<file path="config.mk">
export PLATFORM = ihp-sg13g2
export DESIGN_NAME = conv_engine_param
export DESIGN_NICKNAME = d
export VERILOG_FILES = /design/src/rtl/conv_engine_param.sv
export SDC_FILE = /design/constraint.sdc
export NUM_CORES = 1
export LEC_CHECK = 0
export BUFFER_PORTS_ARGS = -buffer_cell sg13g2_buf_4
export CAP_MARGIN = 10
export CORE_MARGIN = 18
export CORE_UTILIZATION = 52
export CTS_CLUSTER_SIZE = 4
export DETAILED_ROUTE_END_ITERATION = 8
export GPL_ROUTABILITY_DRIVEN = 0
export PLACE_DENSITY = 0.72
export SETUP_SLACK_MARGIN = 0.2
export SLEW_MARGIN = 20
export SYNTH_ARGS = -nofsm -noshare
export SYNTH_HDL_FRONTEND = slang
export SYNTH_SLANG_ARGS = --single-unit
</file>
<file path="constraint.sdc">
create_clock -name clk -period 3.75 [get_ports clk]
set_input_delay 0.375 -clock clk [delete_from_list [all_inputs] [get_ports clk]]
set_output_delay 0.375 -clock clk [all_outputs]
set_load 0.01 [all_outputs]
</file>
<file path="src/rtl/conv_engine_param.sv">
// Parametrised KxK 2D convolution engine: streams taps from pixel/weight SRAMs,
// accumulates one result per output pixel and writes it to the output SRAM.
module conv_engine_param #(
   parameter int IMG_W  = 5,
   parameter int IMG_H  = 5,
   parameter int K      = 3,
   parameter int PIX_W  = 9,
   parameter int WGT_W  = 8,
   parameter int ACC_W  = 20,
   parameter int ADDR_W = 10
) (
   input  logic              clk,
   input  logic              reset,
   input  logic              start,
   input  logic              stride2,
   input  logic              relu_en,
   output logic              pixel_req,
   output logic [ADDR_W-1:0] pixel_addr,
   input  logic [PIX_W-1:0]  pixel,
   output logic              weight_req,
   output logic [ADDR_W-1:0] weight_addr,
   input  logic [WGT_W-1:0]  weight,
   output logic              output_req,
   output logic [ADDR_W-1:0] output_addr,
   output logic [ACC_W-1:0]  output_data,
   output logic              busy,
   output logic              finish
);

   localparam logic [2:0] ST_IDLE  = 3'd0;
   localparam logic [2:0] ST_FETCH = 3'd1;
   localparam logic [2:0] ST_DRAIN = 3'd2;
   localparam logic [2:0] ST_WRITE = 3'd3;
   localparam logic [2:0] ST_DONE  = 3'd4;

   localparam logic [ADDR_W-1:0] K_LAST = ADDR_W'(K - 1);
   localparam logic [ADDR_W-1:0] OW_S1  = ADDR_W'(IMG_W - K + 1);
   localparam logic [ADDR_W-1:0] OH_S1  = ADDR_W'(IMG_H - K + 1);
   localparam logic [ADDR_W-1:0] OW_S2  = ADDR_W'((IMG_W - K) / 2 + 1);
   localparam logic [ADDR_W-1:0] OH_S2  = ADDR_W'((IMG_H - K) / 2 + 1);

   logic [2:0]              state;
   logic                    s2_q, relu_q;
   logic [ADDR_W-1:0]       kr, kc, orow, ocol;
   logic                    valid_q, tap0_q;
   logic signed [ACC_W-1:0] acc;
   logic signed [ACC_W-1:0] prod;

   logic [ADDR_W-1:0] out_w, out_h, row_base, col_base;
   logic [ADDR_W-1:0] pa_live, wa_live, oa_live;
   logic [ACC_W-1:0]  od_live;
   logic [ADDR_W-1:0] pa_hold, wa_hold, oa_hold;
   logic [ACC_W-1:0]  od_hold;
   logic              last_tap, last_out;

   always_comb begin
      out_w    = s2_q ? OW_S2 : OW_S1;
      out_h    = s2_q ? OH_S2 : OH_S1;
      row_base = s2_q ? {orow[ADDR_W-2:0], 1'b0} : orow;
      col_base = s2_q ? {ocol[ADDR_W-2:0], 1'b0} : ocol;
      pa_live  = (row_base + kr) * ADDR_W'(IMG_W) + col_base + kc;
      wa_live  = kr * ADDR_W'(K) + kc;
      oa_live  = orow * out_w + ocol;
      od_live  = (relu_q && acc[ACC_W-1]) ? '0 : acc;
      last_tap = (kr == K_LAST) && (kc == K_LAST);
      last_out = (orow == out_h - ADDR_W'(1)) && (ocol == out_w - ADDR_W'(1));
   end

   // Strobes decode straight from state; addresses/data fall back to the last
   // strobed value so they hold while the strobe is low.
   always_comb begin
      pixel_req   = (state == ST_FETCH);
      weight_req  = (state == ST_FETCH);
      output_req  = (state == ST_WRITE);
      busy        = (state != ST_IDLE);
      finish      = (state == ST_DONE);
      pixel_addr  = pixel_req  ? pa_live : pa_hold;
      weight_addr = weight_req ? wa_live : wa_hold;
      output_addr = output_req ? oa_live : oa_hold;
      output_data = output_req ? od_live : od_hold;
   end

   always_ff @(posedge clk or negedge reset) begin
      if (!reset) begin
         state  <= ST_IDLE;
         s2_q   <= 1'b0;
         relu_q <= 1'b0;
         kr     <= '0;
         kc     <= '0;
         orow   <= '0;
         ocol   <= '0;
      end else begin
         case (state)
            ST_IDLE: begin
               if (start) begin
                  s2_q   <= stride2;
                  relu_q <= relu_en;
                  kr     <= '0;
                  kc     <= '0;
                  orow   <= '0;
                  ocol   <= '0;
                  state  <= ST_FETCH;
               end
            end
            ST_FETCH: begin
               if (kc == K_LAST) begin
                  kc <= '0;
                  if (kr == K_LAST) begin
                     kr    <= '0;
                     state <= ST_DRAIN;
                  end else begin
                     kr <= kr + ADDR_W'(1);
                  end
               end else begin
                  kc <= kc + ADDR_W'(1);
               end
            end
            ST_DRAIN: state <= ST_WRITE;
            ST_WRITE: begin
               if (last_out) begin
                  state <= ST_DONE;
               end else begin
                  state <= ST_FETCH;
                  if (ocol == out_w - ADDR_W'(1)) begin
                     ocol <= '0;
                     orow <= orow + ADDR_W'(1);
                  end else begin
                     ocol <= ocol + ADDR_W'(1);
                  end
               end
            end
            ST_DONE: state <= ST_IDLE;
            default: state <= ST_IDLE;
         endcase
      end
   end

   // Multiplying in ACC_W bits is exact modulo 2^ACC_W even when ACC_W is
   // narrower than the full product.
   always_comb begin
      prod = ACC_W'($signed(pixel)) * ACC_W'($signed(weight));
   end

   always_ff @(posedge clk or negedge reset) begin
      if (!reset) begin
         valid_q <= 1'b0;
         tap0_q  <= 1'b0;
         acc     <= '0;
      end else begin
         valid_q <= (state == ST_FETCH);
         tap0_q  <= (state == ST_FETCH) && (kr == '0) && (kc == '0);
         if (valid_q) begin
            acc <= tap0_q ? prod : acc + prod;
         end
      end
   end

   always_ff @(posedge clk or negedge reset) begin
      if (!reset) begin
         pa_hold <= '0;
         wa_hold <= '0;
         oa_hold <= '0;
         od_hold <= '0;
      end else begin
         if (pixel_req)  pa_hold <= pa_live;
         if (weight_req) wa_hold <= wa_live;
         if (output_req) begin
            oa_hold <= oa_live;
            od_hold <= od_live;
         end
      end
   end

   // synthesis-neutral sanity: geometry must fit the image
   if (K > IMG_W || K > IMG_H) begin : g_bad_geometry
      illegal_kernel_size_for_image u_err ();
   end

endmodule

</file>
<file path="ihp-sg13g2_excerpts/config.mk">
# Excerpt of ihp-sg13g2/config.mk
# A value set with ?= is a default, which the design's own settings replace.
export DONT_USE_CELLS += \
sg13g2_lgcp_1 \
sg13g2_sighold \
sg13g2_slgcp_1 \
sg13g2_dfrbp_2
export MIN_ROUTING_LAYER    ?= Metal2
export MAX_ROUTING_LAYER    ?= Metal5
</file>
<file path="ihp-sg13g2_excerpts/tech.lef">
# Excerpt of ihp-sg13g2/lef/sg13g2_tech.lef
LAYER Metal1
  TYPE ROUTING ;
  DIRECTION HORIZONTAL ;
  PITCH 0.42 ;
  WIDTH 0.16 ;
END Metal1
LAYER Metal2
  TYPE ROUTING ;
  DIRECTION VERTICAL ;
  PITCH 0.48 ;
  WIDTH 0.20 ;
END Metal2
LAYER Metal3
  TYPE ROUTING ;
  DIRECTION HORIZONTAL ;
  PITCH 0.42 ;
  WIDTH 0.20 ;
END Metal3
LAYER Metal4
  TYPE ROUTING ;
  DIRECTION VERTICAL ;
  PITCH 0.48 ;
  WIDTH 0.20 ;
END Metal4
LAYER Metal5
  TYPE ROUTING ;
  DIRECTION HORIZONTAL ;
  PITCH 0.42 ;
  WIDTH 0.20 ;
END Metal5
# Excerpt of ihp-sg13g2/lef/sg13g2_stdcell.lef
SITE CoreSite
  CLASS CORE ;
  SIZE 0.48 BY 3.78 ;
END CoreSite
</file>
<file path="ihp-sg13g2_excerpts/setRC.tcl">
# Excerpt of ihp-sg13g2/setRC.tcl
# Resistance in kohm and capacitance in pF, per um of wire. Final timing uses extracted values instead.
set_layer_rc -layer Metal2 -resistance 2.53519E-03 -capacitance 1.69121E-04
set_layer_rc -layer Metal3 -resistance 1.54329E-03 -capacitance 1.82832E-04
set_layer_rc -layer Metal4 -resistance 6.31424E-04 -capacitance 1.66454E-04
set_layer_rc -layer Metal5 -resistance 6.84051E-04 -capacitance 8.57431E-05
set_wire_rc -signal -resistance 2.07259E-03 -capacitance 1.73072E-04
set_wire_rc -clock -resistance 2.48603E-03 -capacitance 1.44812E-04
</file>
<file path="ihp-sg13g2_excerpts/cells.lib">
/* Parts of the Liberty data used for synthesis and timing (excerpt, values as in the source).
   Cells: for some kinds of gate, the type with the most instances after synthesis of run 1. It also
   covers part of the worst setup path after synthesis of run 1. Delay tables are given for some
   arcs of that path, cut to the rows and columns near its slews and loads. Of an arc's conditions,
   only those that set its delay on the path are kept. Everything else is left out. */
/* ihp-sg13g2/lib/sg13g2_stdcell_typ_1p20V_25C.lib */
library (sg13g2_stdcell_typ_1p20V_25C) {
  delay_model : table_lookup;
  capacitive_load_unit (1,pf);
  leakage_power_unit : "1pW";
  time_unit : "1ns";
  voltage_unit : "1V";
  nom_temperature : 25;
  nom_voltage : 1.2;
  operating_conditions (sg13g2_stdcell_typ_1p20V_25C) {
    process : 1;
    temperature : 25;
    voltage : 1.2;
  }
  lu_table_template (TIMING_DELAY_7x7ds1) {
    variable_1 : input_net_transition;
    variable_2 : total_output_net_capacitance;
  }
  cell (sg13g2_mux2_1) {
    area : 18.144;
    pin (X) {
      direction : "output";
      function : "(!S*A0)+(S*A1)";
      max_capacitance : 0.3;
      timing () {
        related_pin : "S";
        timing_sense : negative_unate;
        timing_type : combinational;
        when : "(A0 * !A1)";
        cell_fall (TIMING_DELAY_7x7ds1) {
          index_1 ("0.0186, 0.0966, 0.174");
          index_2 ("0.001, 0.0234");
          values ( \
            "0.138607, 0.204684", \
            "0.171992, 0.237997", \
            "0.193266, 0.259153" \
          );
        }
      }
    }
    pin (A0) {
      direction : "input";
      capacitance : 0.00278055;
      rise_capacitance : 0.00282301;
      fall_capacitance : 0.00273808;
    }
    pin (A1) {
      direction : "input";
      capacitance : 0.00288461;
      rise_capacitance : 0.0029269;
      fall_capacitance : 0.00284232;
    }
    pin (S) {
      direction : "input";
      capacitance : 0.00505031;
      rise_capacitance : 0.00509659;
      fall_capacitance : 0.00500403;
    }
  }
  cell (sg13g2_nand2_1) {
    area : 7.2576;
    cell_leakage_power : 81.2456;
    pin (Y) {
      direction : "output";
      function : "!(A*B)";
      max_capacitance : 0.3;
    }
    pin (A) {
      direction : "input";
      capacitance : 0.00288593;
      rise_capacitance : 0.00292764;
      fall_capacitance : 0.00284422;
    }
    pin (B) {
      direction : "input";
      capacitance : 0.00297812;
      rise_capacitance : 0.00309603;
      fall_capacitance : 0.0028602;
    }
  }
  cell (sg13g2_nand2b_1) {
    area : 9.072;
    pin (Y) {
      direction : "output";
      function : "!(!A_N*B)";
      max_capacitance : 0.3;
      timing () {
        related_pin : "A_N";
        timing_sense : positive_unate;
        timing_type : combinational;
        cell_rise (TIMING_DELAY_7x7ds1) {
          index_1 ("0.0966, 0.174");
          index_2 ("0.001, 0.0234, 0.039");
          values ( \
            "0.0854411, 0.151485, 0.195193", \
            "0.106475, 0.173123, 0.216762" \
          );
        }
      }
    }
    pin (A_N) {
      direction : "input";
      capacitance : 0.00224218;
      rise_capacitance : 0.0022721;
      fall_capacitance : 0.00221226;
    }
    pin (B) {
      direction : "input";
      capacitance : 0.00302537;
      rise_capacitance : 0.00314371;
      fall_capacitance : 0.00290704;
    }
  }
  cell (sg13g2_nor3_2) {
    area : 16.3296;
    pin (Y) {
      direction : "output";
      function : "!(A+B+C)";
      max_capacitance : 0.6;
      timing () {
        related_pin : "C";
        timing_sense : negative_unate;
        timing_type : combinational;
        cell_rise (TIMING_DELAY_7x7ds1) {
          index_1 ("0.0186, 0.0966");
          index_2 ("0.001, 0.0468");
          values ( \
            "0.0462979, 0.253526", \
            "0.0695274, 0.282839" \
          );
        }
      }
    }
    pin (A) {
      direction : "input";
      capacitance : 0.00575969;
      rise_capacitance : 0.00569391;
      fall_capacitance : 0.00582547;
    }
    pin (B) {
      direction : "input";
      capacitance : 0.0057518;
      rise_capacitance : 0.00575015;
      fall_capacitance : 0.00575344;
    }
    pin (C) {
      direction : "input";
      capacitance : 0.00557185;
      rise_capacitance : 0.00574315;
      fall_capacitance : 0.00540054;
    }
  }
  cell (sg13g2_o21ai_1) {
    area : 9.072;
    cell_leakage_power : 126.64;
    pin (Y) {
      direction : "output";
      function : "!((A1+A2)*B1)";
      max_capacitance : 0.3;
      timing () {
        related_pin : "A2";
        timing_sense : negative_unate;
        timing_type : combinational;
        cell_rise (TIMING_DELAY_7x7ds1) {
          index_1 ("0.0186, 0.0966, 0.174");
          index_2 ("0.001, 0.0234");
          values ( \
            "0.0584838, 0.216364", \
            "0.0878974, 0.251992", \
            "0.108542, 0.286795" \
          );
        }
      }
    }
    pin (A1) {
      direction : "input";
      capacitance : 0.00337155;
      rise_capacitance : 0.00346418;
      fall_capacitance : 0.00327892;
    }
    pin (A2) {
      direction : "input";
      capacitance : 0.0033406;
      rise_capacitance : 0.00352754;
      fall_capacitance : 0.00315366;
    }
    pin (B1) {
      direction : "input";
      capacitance : 0.00320963;
      rise_capacitance : 0.00329962;
      fall_capacitance : 0.00311964;
    }
  }
  cell (sg13g2_xnor2_1) {
    area : 14.5152;
    cell_leakage_power : 194.767;
    pin (Y) {
      direction : "output";
      function : "!(A^B)";
      max_capacitance : 0.3;
    }
    pin (A) {
      direction : "input";
      capacitance : 0.00562179;
      rise_capacitance : 0.00565498;
      fall_capacitance : 0.0055886;
    }
    pin (B) {
      direction : "input";
      capacitance : 0.00508831;
      rise_capacitance : 0.00510961;
      fall_capacitance : 0.00506701;
    }
  }
  cell (sg13g2_xor2_1) {
    area : 14.5152;
    pin (X) {
      direction : "output";
      function : "(A^B)";
      max_capacitance : 0.3;
      timing () {
        related_pin : "B";
        timing_sense : positive_unate;
        timing_type : combinational;
        when : "!A";
        cell_rise (TIMING_DELAY_7x7ds1) {
          index_1 ("0.0186, 0.0966, 0.174");
          index_2 ("0.001, 0.0234");
          values ( \
            "0.0748588, 0.203347", \
            "0.106176, 0.236836", \
            "0.127468, 0.258204" \
          );
        }
      }
    }
    pin (A) {
      direction : "input";
      capacitance : 0.00574527;
      rise_capacitance : 0.00581365;
      fall_capacitance : 0.00567688;
    }
    pin (B) {
      direction : "input";
      capacitance : 0.00513561;
      rise_capacitance : 0.00521677;
      fall_capacitance : 0.00505445;
    }
  }
}
</file>
### Cells and area after synthesis of run 1, for the excerpt's cell types

Instances and area
* nand2_1: count 241, area of all instances 1749.1 sq um
* o21ai_1: count 226, area of all instances 2050.3 sq um
* xnor2_1: count 189, area of all instances 2743.4 sq um
* xor2_1: count 74, area of all instances 1074.1 sq um
* nand2b_1: count 50, area of all instances 453.6 sq um
* mux2_1: count 38, area of all instances 689.5 sq um
* nor3_2: count 1, area of all instances 16.3 sq um
* other types (31): count 1131, area of all instances 14952.3 sq um
* total: count 1950, area of all instances 23728.5 sq um

### Slew, load and delay along the worst setup path after synthesis of run 1

OpenSTA, ideal clock, no wires.

* path type: input port to flip-flop
* arrival at the input port: 0.3750 ns

Arc by arc
* buf_4: arc A->X, edge in and out fall->fall, input transition 0.0000 ns, load capacitance 0.0148 pF, arc delay 0.0631 ns
* buf_8: arc A->X, edge in and out fall->fall, input transition 0.0258 ns, load capacitance 0.0282 pF, arc delay 0.0761 ns
* o21ai_1: arc A1->Y, edge in and out fall->rise, input transition 0.0263 ns, load capacitance 0.0023 pF, arc delay 0.0787 ns
* buf_1: arc A->X, edge in and out rise->rise, input transition 0.0621 ns, load capacitance 0.0282 pF, arc delay 0.1477 ns
* nand2b_1: arc A_N->Y, edge in and out rise->rise, input transition 0.1232 ns, load capacitance 0.0023 pF, arc delay 0.0965 ns
* buf_1: arc A->X, edge in and out rise->rise, input transition 0.0311 ns, load capacitance 0.0235 pF, arc delay 0.1210 ns
* xor2_1: arc A->X, edge in and out rise->rise, input transition 0.1040 ns, load capacitance 0.0030 pF, arc delay 0.1227 ns
* a21oi_1: arc B1->Y, edge in and out rise->fall, input transition 0.0587 ns, load capacitance 0.0030 pF, arc delay 0.0394 ns
* a22oi_1: arc A2->Y, edge in and out fall->rise, input transition 0.0584 ns, load capacitance 0.0052 pF, arc delay 0.1017 ns
* xor2_1: arc B->X, edge in and out rise->rise, input transition 0.0849 ns, load capacitance 0.0113 pF, arc delay 0.1614 ns
* xor2_1: arc B->X, edge in and out rise->rise, input transition 0.1273 ns, load capacitance 0.0051 pF, arc delay 0.1386 ns
* xnor2_1: arc B->Y, edge in and out rise->fall, input transition 0.0773 ns, load capacitance 0.0026 pF, arc delay 0.0684 ns
* (+7 left out)
* a221oi_1: arc B1->Y, edge in and out rise->fall, input transition 0.0704 ns, load capacitance 0.0050 pF, arc delay 0.0851 ns
* xor2_1: arc B->X, edge in and out fall->fall, input transition 0.0828 ns, load capacitance 0.0026 pF, arc delay 0.1110 ns
* buf_2: arc A->X, edge in and out fall->fall, input transition 0.0570 ns, load capacitance 0.0203 pF, arc delay 0.1051 ns
* o21ai_1: arc A2->Y, edge in and out fall->rise, input transition 0.0445 ns, load capacitance 0.0039 pF, arc delay 0.0887 ns
* buf_4: arc A->X, edge in and out rise->rise, input transition 0.0792 ns, load capacitance 0.0203 pF, arc delay 0.1192 ns
* nand2_2: arc A->Y, edge in and out rise->fall, input transition 0.0397 ns, load capacitance 0.0116 pF, arc delay 0.0581 ns
* and3_1: arc C->X, edge in and out fall->fall, input transition 0.0499 ns, load capacitance 0.0054 pF, arc delay 0.0962 ns
* nor3_2: arc C->Y, edge in and out fall->rise, input transition 0.0300 ns, load capacitance 0.0061 pF, arc delay 0.0729 ns
* a21oi_1: arc A1->Y, edge in and out rise->fall, input transition 0.0787 ns, load capacitance 0.0032 pF, arc delay 0.0720 ns
* o21ai_1: arc A2->Y, edge in and out fall->rise, input transition 0.0495 ns, load capacitance 0.0133 pF, arc delay 0.1580 ns
* mux2_1: arc S->X, edge in and out rise->fall, input transition 0.1672 ns, load capacitance 0.0026 pF, arc delay 0.1960 ns
* or4_1: arc A->X, edge in and out fall->fall, input transition 0.0348 ns, load capacitance 0.0014 pF, arc delay 0.1934 ns

* arrival time: 3.7001 ns
* required time: 3.6261 ns
* slack: -0.0740 ns

==> impl_results.md, run 1 <==
* Core ar. at 45100 um^2
* Tapcell count at 0
* GRT Overall Usage at 10.9%
* Site row count at 56
* DP HPWL at 38.1 mm
* Slowest CP cell: dfrbpq_2
* Min-Delay Path Class: input pin to flip-flop
* Number of nets with antenna violations after routing at 0
* Max Freq at 236 MHz
* Slew Limit Fails at 0
* CP startpoint: s2_q
* Syn Area/Cell at 12.2 um^2
* Gate Count Post-Synth at between 1500 and 2000
* CTS tree: built
* Largest net degree at the start of global routing at 17
* Via count at 14700
* Layout Nets at 2419
* Starting Density at 52.6%
* Wire length on Metal3 at about 22 mm
* Max-fanout violation count at 1
* Most frequent cell on the critical path: buf_1
* Setup slack after placement at -0.294 ns
* # port buffers at 76
* Die Ht at 250 um
* Synth Net Count at 1972
* First-pass GRT wire length at 83.6 mm
* WL/cell at 22.5 um
* DR pass1 iterations at 5
* IO Pins at a little under 80
* Crit share post-route at 113%
* Post-route minimum period at between 4 and 5 ns
* Post-synthesis sequential area ratio at roughly a quarter
* Worst-Skew Late Latency at 0.38 ns
* Top_reg_cell synth: dfrbpq_1
* Largest buffer count on any clock path at 3
* CP endpoint kind: output pin
* Antenna violations before repair at 0
* DR DRC count at 0
* Post-Synthesis Cell Area at around 24000 um^2
* RSZ-0062 raised after global routing: true
* Leading area contributor after synthesis: dfrbpq_1
* Worst R2R Start: s2_q
* Die area at 62300 um^2
* Via density per instance at 6.12
* Setup violators final at 8
* WL Metal4 at 4.06 mm
* Status: complete, but fails checks
* Grt total ovfl at 0
* Worst-path clk slew at ~0.030 ns
* Metal2 WL at ~27 mm
* Yosys top cell area share at 24.2%
* Hold Vio Cnt, Final at 0
* Maxcap violations at 0
* Layout cell share with drive strength beyond 1 at 11.9%
* Critical path's largest stage delay at 0.21 ns
* Area Overhead vs Synth at 22.8%
* CP Data Arrival Time at 3.87 ns
* Slack of the critical path at -0.492 ns
* Synth cell types at 38
* Syn. warnings at 1
* Critical path peak fanout at 5
* # diodes at 0
* Violated checks: fanout limit, setup timing
* Clk root buf: buf_8
* Initial DRC count at between 1000 and 1500
* CTS buffer count at about 50
* #FFs+latches synth at 117
* Vias in the first global route at 13900
* Total Routed Length at 54.1 mm
* Synth area leaders: dfrbpq_1 (24%), xnor2_1 (12%), o21ai_1 (8.6%)
* Max H-tree Level at 5
* Max transition margin at between 80% and 90%
* Critical Path RT at 3.38 ns
* Die width at approximately 250 um
* Clock Skews at 0.0133 ns
* Setup crit start kind: flip-flop
* HP Start: relu_en
* Crit Path Category: flip-flop to output pin
* Clk sinks at 117
* Slew @ Worst Pin at 0.363 ns
[registers in the layout, indices dropped and copies added, names as in the netlist]
name,cells
acc,20
kc,10
kr,10
oa_hold,10
ocol,10
od_hold,20
orow,10
pa_hold,10
relu_q,1
s2_q,1
state,3
tap0_q,1
valid_q,1
wa_hold,10
[cell families (layout without fill, tap and decap cells)]
group | count (synthesis) | after routing | synth area share [%]
and+or+nand+nor | 743 | 743 | 26.4
muxes | 38 | 38 | 2.91
buffers and inverters | 305 | 761 | 10.0
DFF | 117 | 117 | 24.2
xor gates and xnor gates | 263 | 263 | 16.1
AOI/OAI and AO/OA | 484 | 484 | 20.4
[area by class of cell]
cell class	instances	area (um^2)
Fill cell	2353	16000
Timing Repair Buffer	601	5450
Sequential cell	117	5740
Clock buffer	49	1500
Inverter	100	557
Clock inverter	11	59.9
Multi-Input combinational cell	1528	15800
[Yosys cell counts, types with 5 or more instances]
cell type  instances
o21ai_1          226
a21oi_2            9
nor2_1           157
nand3_1           68
buf_1            155
nand2_1          241
and3_1            12
buf_4             15
mux2_1            38
nor2b_1           42
or3_1             11
nand2_2            5
xor2_1            74
nand2b_1          50
inv_1             98
a22oi_1           53
nor4_1            15
and2_1            44
xnor2_1          189
a21oi_1          126
or2_1             24
dfrbpq_1         117
buf_8              9
nor3_1            34
nand3b_1          15
a21o_1            44
nand4_1           15
buf_2             25
a221oi_1          26
[placed cells by master, fill, tap and decap left out, types with 39 or more instances in the layout]
master | netlist | layout
xor2_1 | 74 | 74
buf_4 | 15 | 73
dfrbpq_1 | 117 | 110
a21oi_1 | 126 | 109
nand3_1 | 68 | 68
inv_1 | 98 | 106
nand2b_1 | 50 | 50
buf_8 | 9 | 58
xnor2_1 | 189 | 189
and2_1 | 44 | 43
nor2_1 | 157 | 153
buf_1 | 155 | 439
a21o_1 | 44 | 43
nand2_1 | 241 | 229
a22oi_1 | 53 | 53
o21ai_1 | 226 | 226
nor2b_1 | 42 | 39
buf_2 | 25 | 63
[final timing paths]
path                       cells after the start  slack (ns)       endpoint
min in group asynchronous                      1        0.22         acc[1]
max in group asynchronous                      5        2.51     pa_hold[6]
max                                           34       -0.49  pixel_addr[3]
min                                            2        0.20         relu_q
max reg2reg                                   36       -0.30     pa_hold[8]
min reg2reg                                    2        0.29     oa_hold[1]
[stage by stage]
| stage | utilization, % | hold slack, ns | setup TNS (ns) | std cells | cell area, um^2 |
|---|---|---|---|---|---|
| detailed placement | 57.0 | 0.288 | -1.43 | 2166 | 25700 |
| global placement | 57.0 | 0.284 | -0.523 | 2166 | 25700 |
| finish | 64.6 | 0.203 | -2.51 | 2406 | 29100 |
| floorplan | - | 0.252 | 0 | 1950 | 23900 |
| global route | 64.6 | 0.166 | -4.82 | 2406 | 29100 |
| CTS | 62.6 | 0.161 | -0.585 | 2337 | 28200 |
[critical path, delay by kind of cell (launching register included)]
| kind | cells | cell delay [ns] |
|---|---|---|
| xor+xnor | 5 | 0.85 |
| compound gates | 4 | 0.59 |
| buf+inv | 25 | 1.80 |
| flops | 1 | 0.21 |
[metal layers]
layer	global-route usage, %	up-vias	share of wire [%]
Metal5	0.0502	-	0.25
Metal4	0.875	20	7.5
Metal3	16.8	628	42
Metal2	27.0	6604	51
Metal1	-	7478	-
[repair_timing]
item,in CTS,in global routing
pin swaps,51,102
setup endpoints to repair,11,24
setup buffers,111,69
hold buffers,0,0
endpoints found under the hold margin,0,0
gates resized for setup,34,86
Power of run 1 is not shown: default switching activity piles up to over one toggle a cycle in this logic, so the estimate is an artifact.
==> run 2, diff against run 1 <==
--- a/config.mk
+++ b/config.mk
@@ -8,11 +8,10 @@
 export BUFFER_PORTS_ARGS = -buffer_cell sg13g2_buf_4
 export CAP_MARGIN = 10
 export CORE_MARGIN = 18
-export CORE_UTILIZATION = 52
+export CORE_UTILIZATION = 40
 export CTS_CLUSTER_SIZE = 4
 export DETAILED_ROUTE_END_ITERATION = 8
 export GPL_ROUTABILITY_DRIVEN = 0
-export PLACE_DENSITY = 0.72
 export SETUP_SLACK_MARGIN = 0.2
 export SLEW_MARGIN = 20
 export SYNTH_ARGS = -nofsm -noshare
==> run 2 against run 1 <==
  * The run still ends with fanout limit, setup timing unresolved
  * Die area increased by 25%
  * Core utilization decreased by 15 points
  * Via count decreased by 1.7%
  * Cell count about the same
  * Worst setup slack got worse by 0.27 ns
  * Non-clock buffer count increased by 2
  * Global-route usage decreased by 2.3 points
  * Flip-flop and latch count unchanged
  * Critical path depth increased by 13
  * First-iteration DRC count decreased by 33%
  * Critical path type unchanged
  * Critical endpoint is now weight_addr[2]
  * Highest routed layer unchanged
==> impl_results.md, run 2 (synthesis gave the netlist of run 1 again) <==
* # diodes at 0 (unchanged)
* Via density per instance at 6.02 (was 6.12)
* Initial DRC count at 734 (was 1102)
* Vias in the first global route at 13500 (was 13900)
* Area Overhead vs Synth at 22.7% (was 22.8%)
* Largest buffer count on any clock path at 3 (unchanged)
* Setup violators final at 8 (unchanged)
* Clk root buf: buf_8 (unchanged)
* Commonest non-fill, non-tap cell in the layout: buf_1 (unchanged)
* Metal2 WL at 27.6 mm (was 27.4 mm)
* Critical path peak fanout at 3 (was 5)
* Slew Limit Fails at 0 (unchanged)
* Maxcap violations at 0 (unchanged)
* Min-Delay Path Class: input pin to flip-flop (unchanged)
* Status: complete, but fails checks (unchanged)
* CTS Hold Bufs at 0 (unchanged)
* Critical Path RT at 3.38 ns (about the same)
* Total Routed Length at 52.9 mm (was 54.1 mm)
* Die Ht at 280 um (was 250 um)
* Worst-path clk slew at 0.03 ns (about the same)
* CP endpoint kind: output pin (unchanged)
* Slew @ Worst Pin at 0.405 ns (was 0.363 ns)
* Antenna violations before repair at 0 (unchanged)
* Crit share post-route at 120% (was 113%)
* Violated checks: fanout limit, setup timing (unchanged)
* DR DRC count at 0 (unchanged)
* Worst-Skew Late Latency at 0.38 ns (about the same)
* # port buffers at 76 (unchanged)
* Critical path's largest stage delay at 0.19 ns (was 0.21 ns)
* Wire length on Metal3 at 22.1 mm (was 22.5 mm)
* Placed cell areas at 26000 um^2 (was 25700 um^2)
* Most frequent cell on the critical path: buf_1 (unchanged)
* Clock Skews at 0.0121 ns (was 0.0133 ns)
* Max transition margin at 83.8% (was 85.5%)
* Via count at 14500 (was 14700)
* WL Metal4 at 3.21 mm (was 4.06 mm)
* Clk sinks at 117 (unchanged)
* CP Data Arrival Time at 4.13 ns (was 3.87 ns)
* Max Freq at 222 MHz (was 236 MHz)
* Largest net degree at the start of global routing at 17 (unchanged)
* Top Registers: acc (20), od_hold (20) (unchanged)
* Hold Vio Cnt, Final at 0 (unchanged)
* Max H-tree Level at 5 (unchanged)
* Layout Nets at 2421 (was 2419)
* IO Pins at 77 (unchanged)
* GRT Overall Usage at 8.55% (was 10.9%)
* Most frequent cells in the layout: buf_1 (454), nand2_1 (234), o21ai_1 (226) (was buf_1 (439), nand2_1 (229), o21ai_1 (226))
* RSZ-0062 raised after global routing: true (unchanged)
* Tapcell count at 0 (unchanged)
* Post-route minimum period at 4.51 ns (was 4.24 ns)
* DP HPWL at 39.0 mm (was 38.1 mm)
* Crit Path Category: flip-flop to output pin (unchanged)
* Die area at 78200 um^2 (was 62300 um^2)
* Slowest CP cell: dfrbpq_2 (unchanged)
* Final instance area at 29100 um^2 (about the same)
* Site row count at 64 (was 56)
* Die width at 280 um (was 250 um)
* Hold WS at 0.204 ns (was 0.203 ns)
* Layout cell share with drive strength beyond 1 at 11.2% (was 11.9%)
* Number of nets with antenna violations after routing at 0 (unchanged)
* Max-fanout violation count at 1 (unchanged)
* Final core occ at 49.5% (was 64.6%)
* Grt total ovfl at 0 (unchanged)
* WL/cell at 22.0 um (was 22.5 um)
* CTS tree: built (unchanged)
* Core ar. at 58800 um^2 (was 45100 um^2)
* CTS buffer count at 49 (unchanged)
* Slack of the critical path at -0.759 ns (was -0.492 ns)
* Starting Density at 40.4% (was 52.6%)
* First-pass GRT wire length at 82.7 mm (was 83.6 mm)
* Setup crit start kind: flip-flop (unchanged)
* DR pass1 iterations at 5 (unchanged)
==> run 2: final cells by class <==
cell class / instances / area, um^2
inverters: 100 / 555
multi-input cells: 1528 / 15800
fillers: 3518 / 29600
repair buffers: 603 / 5430
clock buffers: 49 / 1500
flip-flops and latches: 117 / 5750
clock inverters: 11 / 59.9
==> run 2: worst max-delay path, delay by kind of cell (launching register included) <==
| family | cells | cell delay, ns |
|---|---|---|
| flip-flops | 1 | 0.19 |
| AO/OA/AOI/OAI | 1 | 0.14 |
| XOR/XNOR | 2 | 0.23 |
| buffers and inverters | 44 | 3.17 |
==> run 2: stage by stage <==
| step | setup slack, ns | TNS [ns] | std cells |
|---|---|---|---|
| floorplan | 0.0528 | 0 | 1950 |
| global placement | -0.116 | -0.337 | 2192 |
| detailed placement | -0.285 | -1.23 | 2192 |
| CTS | -0.202 | -0.518 | 2364 |
| global route | -0.947 | -4.91 | 2408 |
| finish | -0.759 | -2.03 | 2408 |
==> run 2: worst paths after layout <==
kind	from	end	slack, ns	cells after the start
max	kc[2]	weight_addr[2]	-0.76	47
min	stride2	s2_q	0.20	2
max reg2reg	kc[2]	wa_hold[2]	-0.10	47
min reg2reg	state[2]	state[1]	0.28	1
max in group asynchronous	reset	od_hold[1]	2.58	5
min in group asynchronous	reset	pa_hold[2]	0.21	1
==> run 2: what timing repair did <==
item | 4_1_cts | 5_1_grt
endpoints found under the setup margin | 9 | 20
gates resized for setup | 32 | 62
pin swaps | 73 | 89
setup buffers | 112 | 44
==> run 2: routing by layer <==
metal / global-route usage [%] / up-vias / part of all wire (%)
Metal1: - / 7465 / -
Metal2: 21.7 / 6460 / 52
Metal3: 13.2 / 558 / 42
Metal4: 0.205 / 3 / 6.1
Metal5: 0 / - / 0.011
Power of run 2 is left out for the same reason.
==> run 3, diff against run 2 <==
--- a/config.mk
+++ b/config.mk
@@ -12,6 +12,7 @@
 export CTS_CLUSTER_SIZE = 4
 export DETAILED_ROUTE_END_ITERATION = 8
 export GPL_ROUTABILITY_DRIVEN = 0
+export REMOVE_ABC_BUFFERS = 1
 export SETUP_SLACK_MARGIN = 0.2
 export SLEW_MARGIN = 20
 export SYNTH_ARGS = -nofsm -noshare
==> run 3 against run 2 <==
  * The flow still finishes with violations (fanout limit, setup timing)
  * Register-to-register slack gained 0.39 ns
  * Via count shrank 1.2%
  * Routed wire length shrank 2.8%
  * Critical path depth shrank 17
  * Non-clock buffer count grew 28
  * Cell count grew 1.2%
  * Fmax grew 9.3%
  * Die area is the same
  * Worst setup slack gained 0.39 ns
==> impl_results.md, run 3 (synthesis gave the netlist of run 1 again) <==
* Core ar. at 58800 um^2 (unchanged)
* Min-Delay Path Class: input pin to flip-flop (unchanged)
* Hold WS at 0.200 ns (was 0.204 ns)
* Layout cell share with drive strength beyond 1 at 11.9% (was 11.2%)
* Max H-tree Level at 5 (unchanged)
* Via count at 14300 (was 14500)
* Tapcell count at 0 (unchanged)
* Die Ht at 280 um (unchanged)
* Final core occ at 50.2% (was 49.5%)
* Slew @ Worst Pin at 0.332 ns (was 0.405 ns)
* DR DRC count at 0 (unchanged)
* Area Overhead vs Synth at 24.2% (was 22.7%)
* Grt total ovfl at 0 (unchanged)
* Die width at 280 um (unchanged)
* HP Start: stride2 (unchanged)
* CTS Hold Bufs at 0 (unchanged)
* RSZ-0062 raised after global routing: true (unchanged)
* Status: complete, but fails checks (unchanged)
* Fin Setup TNS at -1.86 ns (was -2.03 ns)
* Clk sinks at 117 (unchanged)
* Antenna violations before repair at 0 (unchanged)
* Worst-Skew Late Latency at 0.37 ns (was 0.38 ns)
* R2R cell count at 37 (was 47)
* Critical path peak fanout at 6 (was 3)
* Clock Skews at 0.00716 ns (was 0.0121 ns)
* Maxcap violations at 0 (unchanged)
* # diodes at 0 (unchanged)
* Number of nets with antenna violations after routing at 0 (unchanged)
* Via density per instance at 5.88 (was 6.02)
* Largest buffer count on any clock path at 3 (unchanged)
* CP endpoint kind: output pin (unchanged)
* WL/cell at 21.1 um (was 22.0 um)
* Vias in the first global route at 13600 (was 13500)
* Post-route minimum period at 4.12 ns (was 4.51 ns)
* Layout Nets at 2449 (was 2421)
* Clk root buf: buf_8 (unchanged)
* Slowest CP cell: dfrbpq_2 (unchanged)
* Max Freq at 243 MHz (was 222 MHz)
* Site row count at 64 (unchanged)
* Violated checks: fanout limit, setup timing (unchanged)
* Slack of the critical path at -0.373 ns (was -0.759 ns)
* Largest delay share family, worst path: buffers and inverters (unchanged)
* First-pass GRT wire length at 80.6 mm (was 82.7 mm)
* Crit share post-route at 110% (was 120%)
* Slew Limit Fails at 0 (unchanged)
* Crit Path Category: flip-flop to output pin (unchanged)
* Number of cells on the critical path at 30 (was 47)
* Hold Vio Cnt, Final at 0 (unchanged)
* Starting Density at 40.4% (unchanged)
* DR pass1 iterations at 5 (unchanged)
* Largest net degree at the start of global routing at 17 (unchanged)
* Cells after DPL at 2188 (was 2192)
* CP startpoint: s2_q (was kc[2])
* Top Registers: acc (20), od_hold (20) (unchanged)
* Setup violators final at 7 (was 8)
* Setup crit start kind: flip-flop (unchanged)
* Max-fanout violation count at 1 (unchanged)
* Layout Cells excl Fill at 2436 (was 2408)
* Commonest non-fill, non-tap cell in the layout: buf_1 (unchanged)
* Worst Hold Depth at 2 (unchanged)
* # port buffers at 76 (unchanged)
* IO Pins at 77 (unchanged)
* CTS tree: built (unchanged)
* DP HPWL at 38.4 mm (was 39.0 mm)
* Worst-path clk slew at 0.02 ns (was 0.03 ns)
* Critical Path RT at 3.38 ns (about the same)
* Buf+Inv Stages, Crit Path at 18 (was 44)
* Worst R2R Start: kr[2] (was kc[2])
* CP Data Arrival Time at 3.75 ns (was 4.13 ns)
* Initial DRC count at 693 (was 734)
* Most frequent cells in the layout: buf_1 (469), nand2_1 (231), o21ai_1 (226) (was buf_1 (454), nand2_1 (234), o21ai_1 (226))
* Max transition margin at 86.8% (was 83.8%)
* Die area at 78200 um^2 (unchanged)
* GRT Overall Usage at 8.33% (was 8.55%)
* Critical path's largest stage delay at 0.23 ns (was 0.19 ns)
* Total Routed Length at 51.4 mm (was 52.9 mm)
* Most frequent cell on the critical path: buf_1 (unchanged)
* CTS buffer count at 49 (unchanged)
-- run 3: cell count changes in the layout (fill, tap and decap cells not counted), sizes merged --
cell | before | now
buf | 652 | 680
-- run 3: final cells by class --
class / count / area (um^2)
clock buffers: 49 / 1500
clock inverters: 11 / 59.9
fillers: 3517 / 29300
inverters: 100 / 553
multi-input cells: 1528 / 15900
flip-flops and latches: 117 / 5740
repair buffers: 631 / 5740
-- run 3: path summary, 6_finish.rpt --
kind	to	slack (ns)
max	pixel_addr[4]	-0.37
min	s2_q	0.20
max reg2reg	wa_hold[5]	0.29
min reg2reg	state[1]	0.28
max in group asynchronous	oa_hold[3]	2.51
min in group asynchronous	wa_hold[8]	0.22
-- run 3: metal layers --
layer | part of all wire (%) | routed length (um) | GRT usage [%]
Metal2 | 51 | 26500 | 20.4
Metal3 | 43 | 22400 | 13.5
Metal4 | 5.0 | 2560 | 0.160
Metal5 | 0.089 | 46 | 0
-- run 3: metrics by stage --
step / cell area (um^2) / worst slack [ns]
floorplan: 21900 / -0.0549
global placement: 25900 / -0.181
detailed placement: 25900 / -0.292
CTS: 28300 / -0.0539
global route: 29500 / -0.675
finish: 29500 / -0.373
-- run 3: worst register-to-register path, delay by kind of cell, from the launching register on --
kind                      cells  stage delay (ns)
xor gates and xnor gates      2             0.17
and+or+nand+nor               2             0.21
AOI/OAI and AO/OA             6             0.83
buffers and inverters        27             1.93
DFF                           1             0.19
-- run 3: what timing repair did --
action                                  in CTS  in global routing
pin swaps                                   48                125
hold endpoints to repair                     0                  0
gates resized for setup                     28                102
setup buffers                              106                 82
endpoints found under the setup margin       9                 22
gates cloned                                 0                  0
Power of run 3 is left out for the same reason.
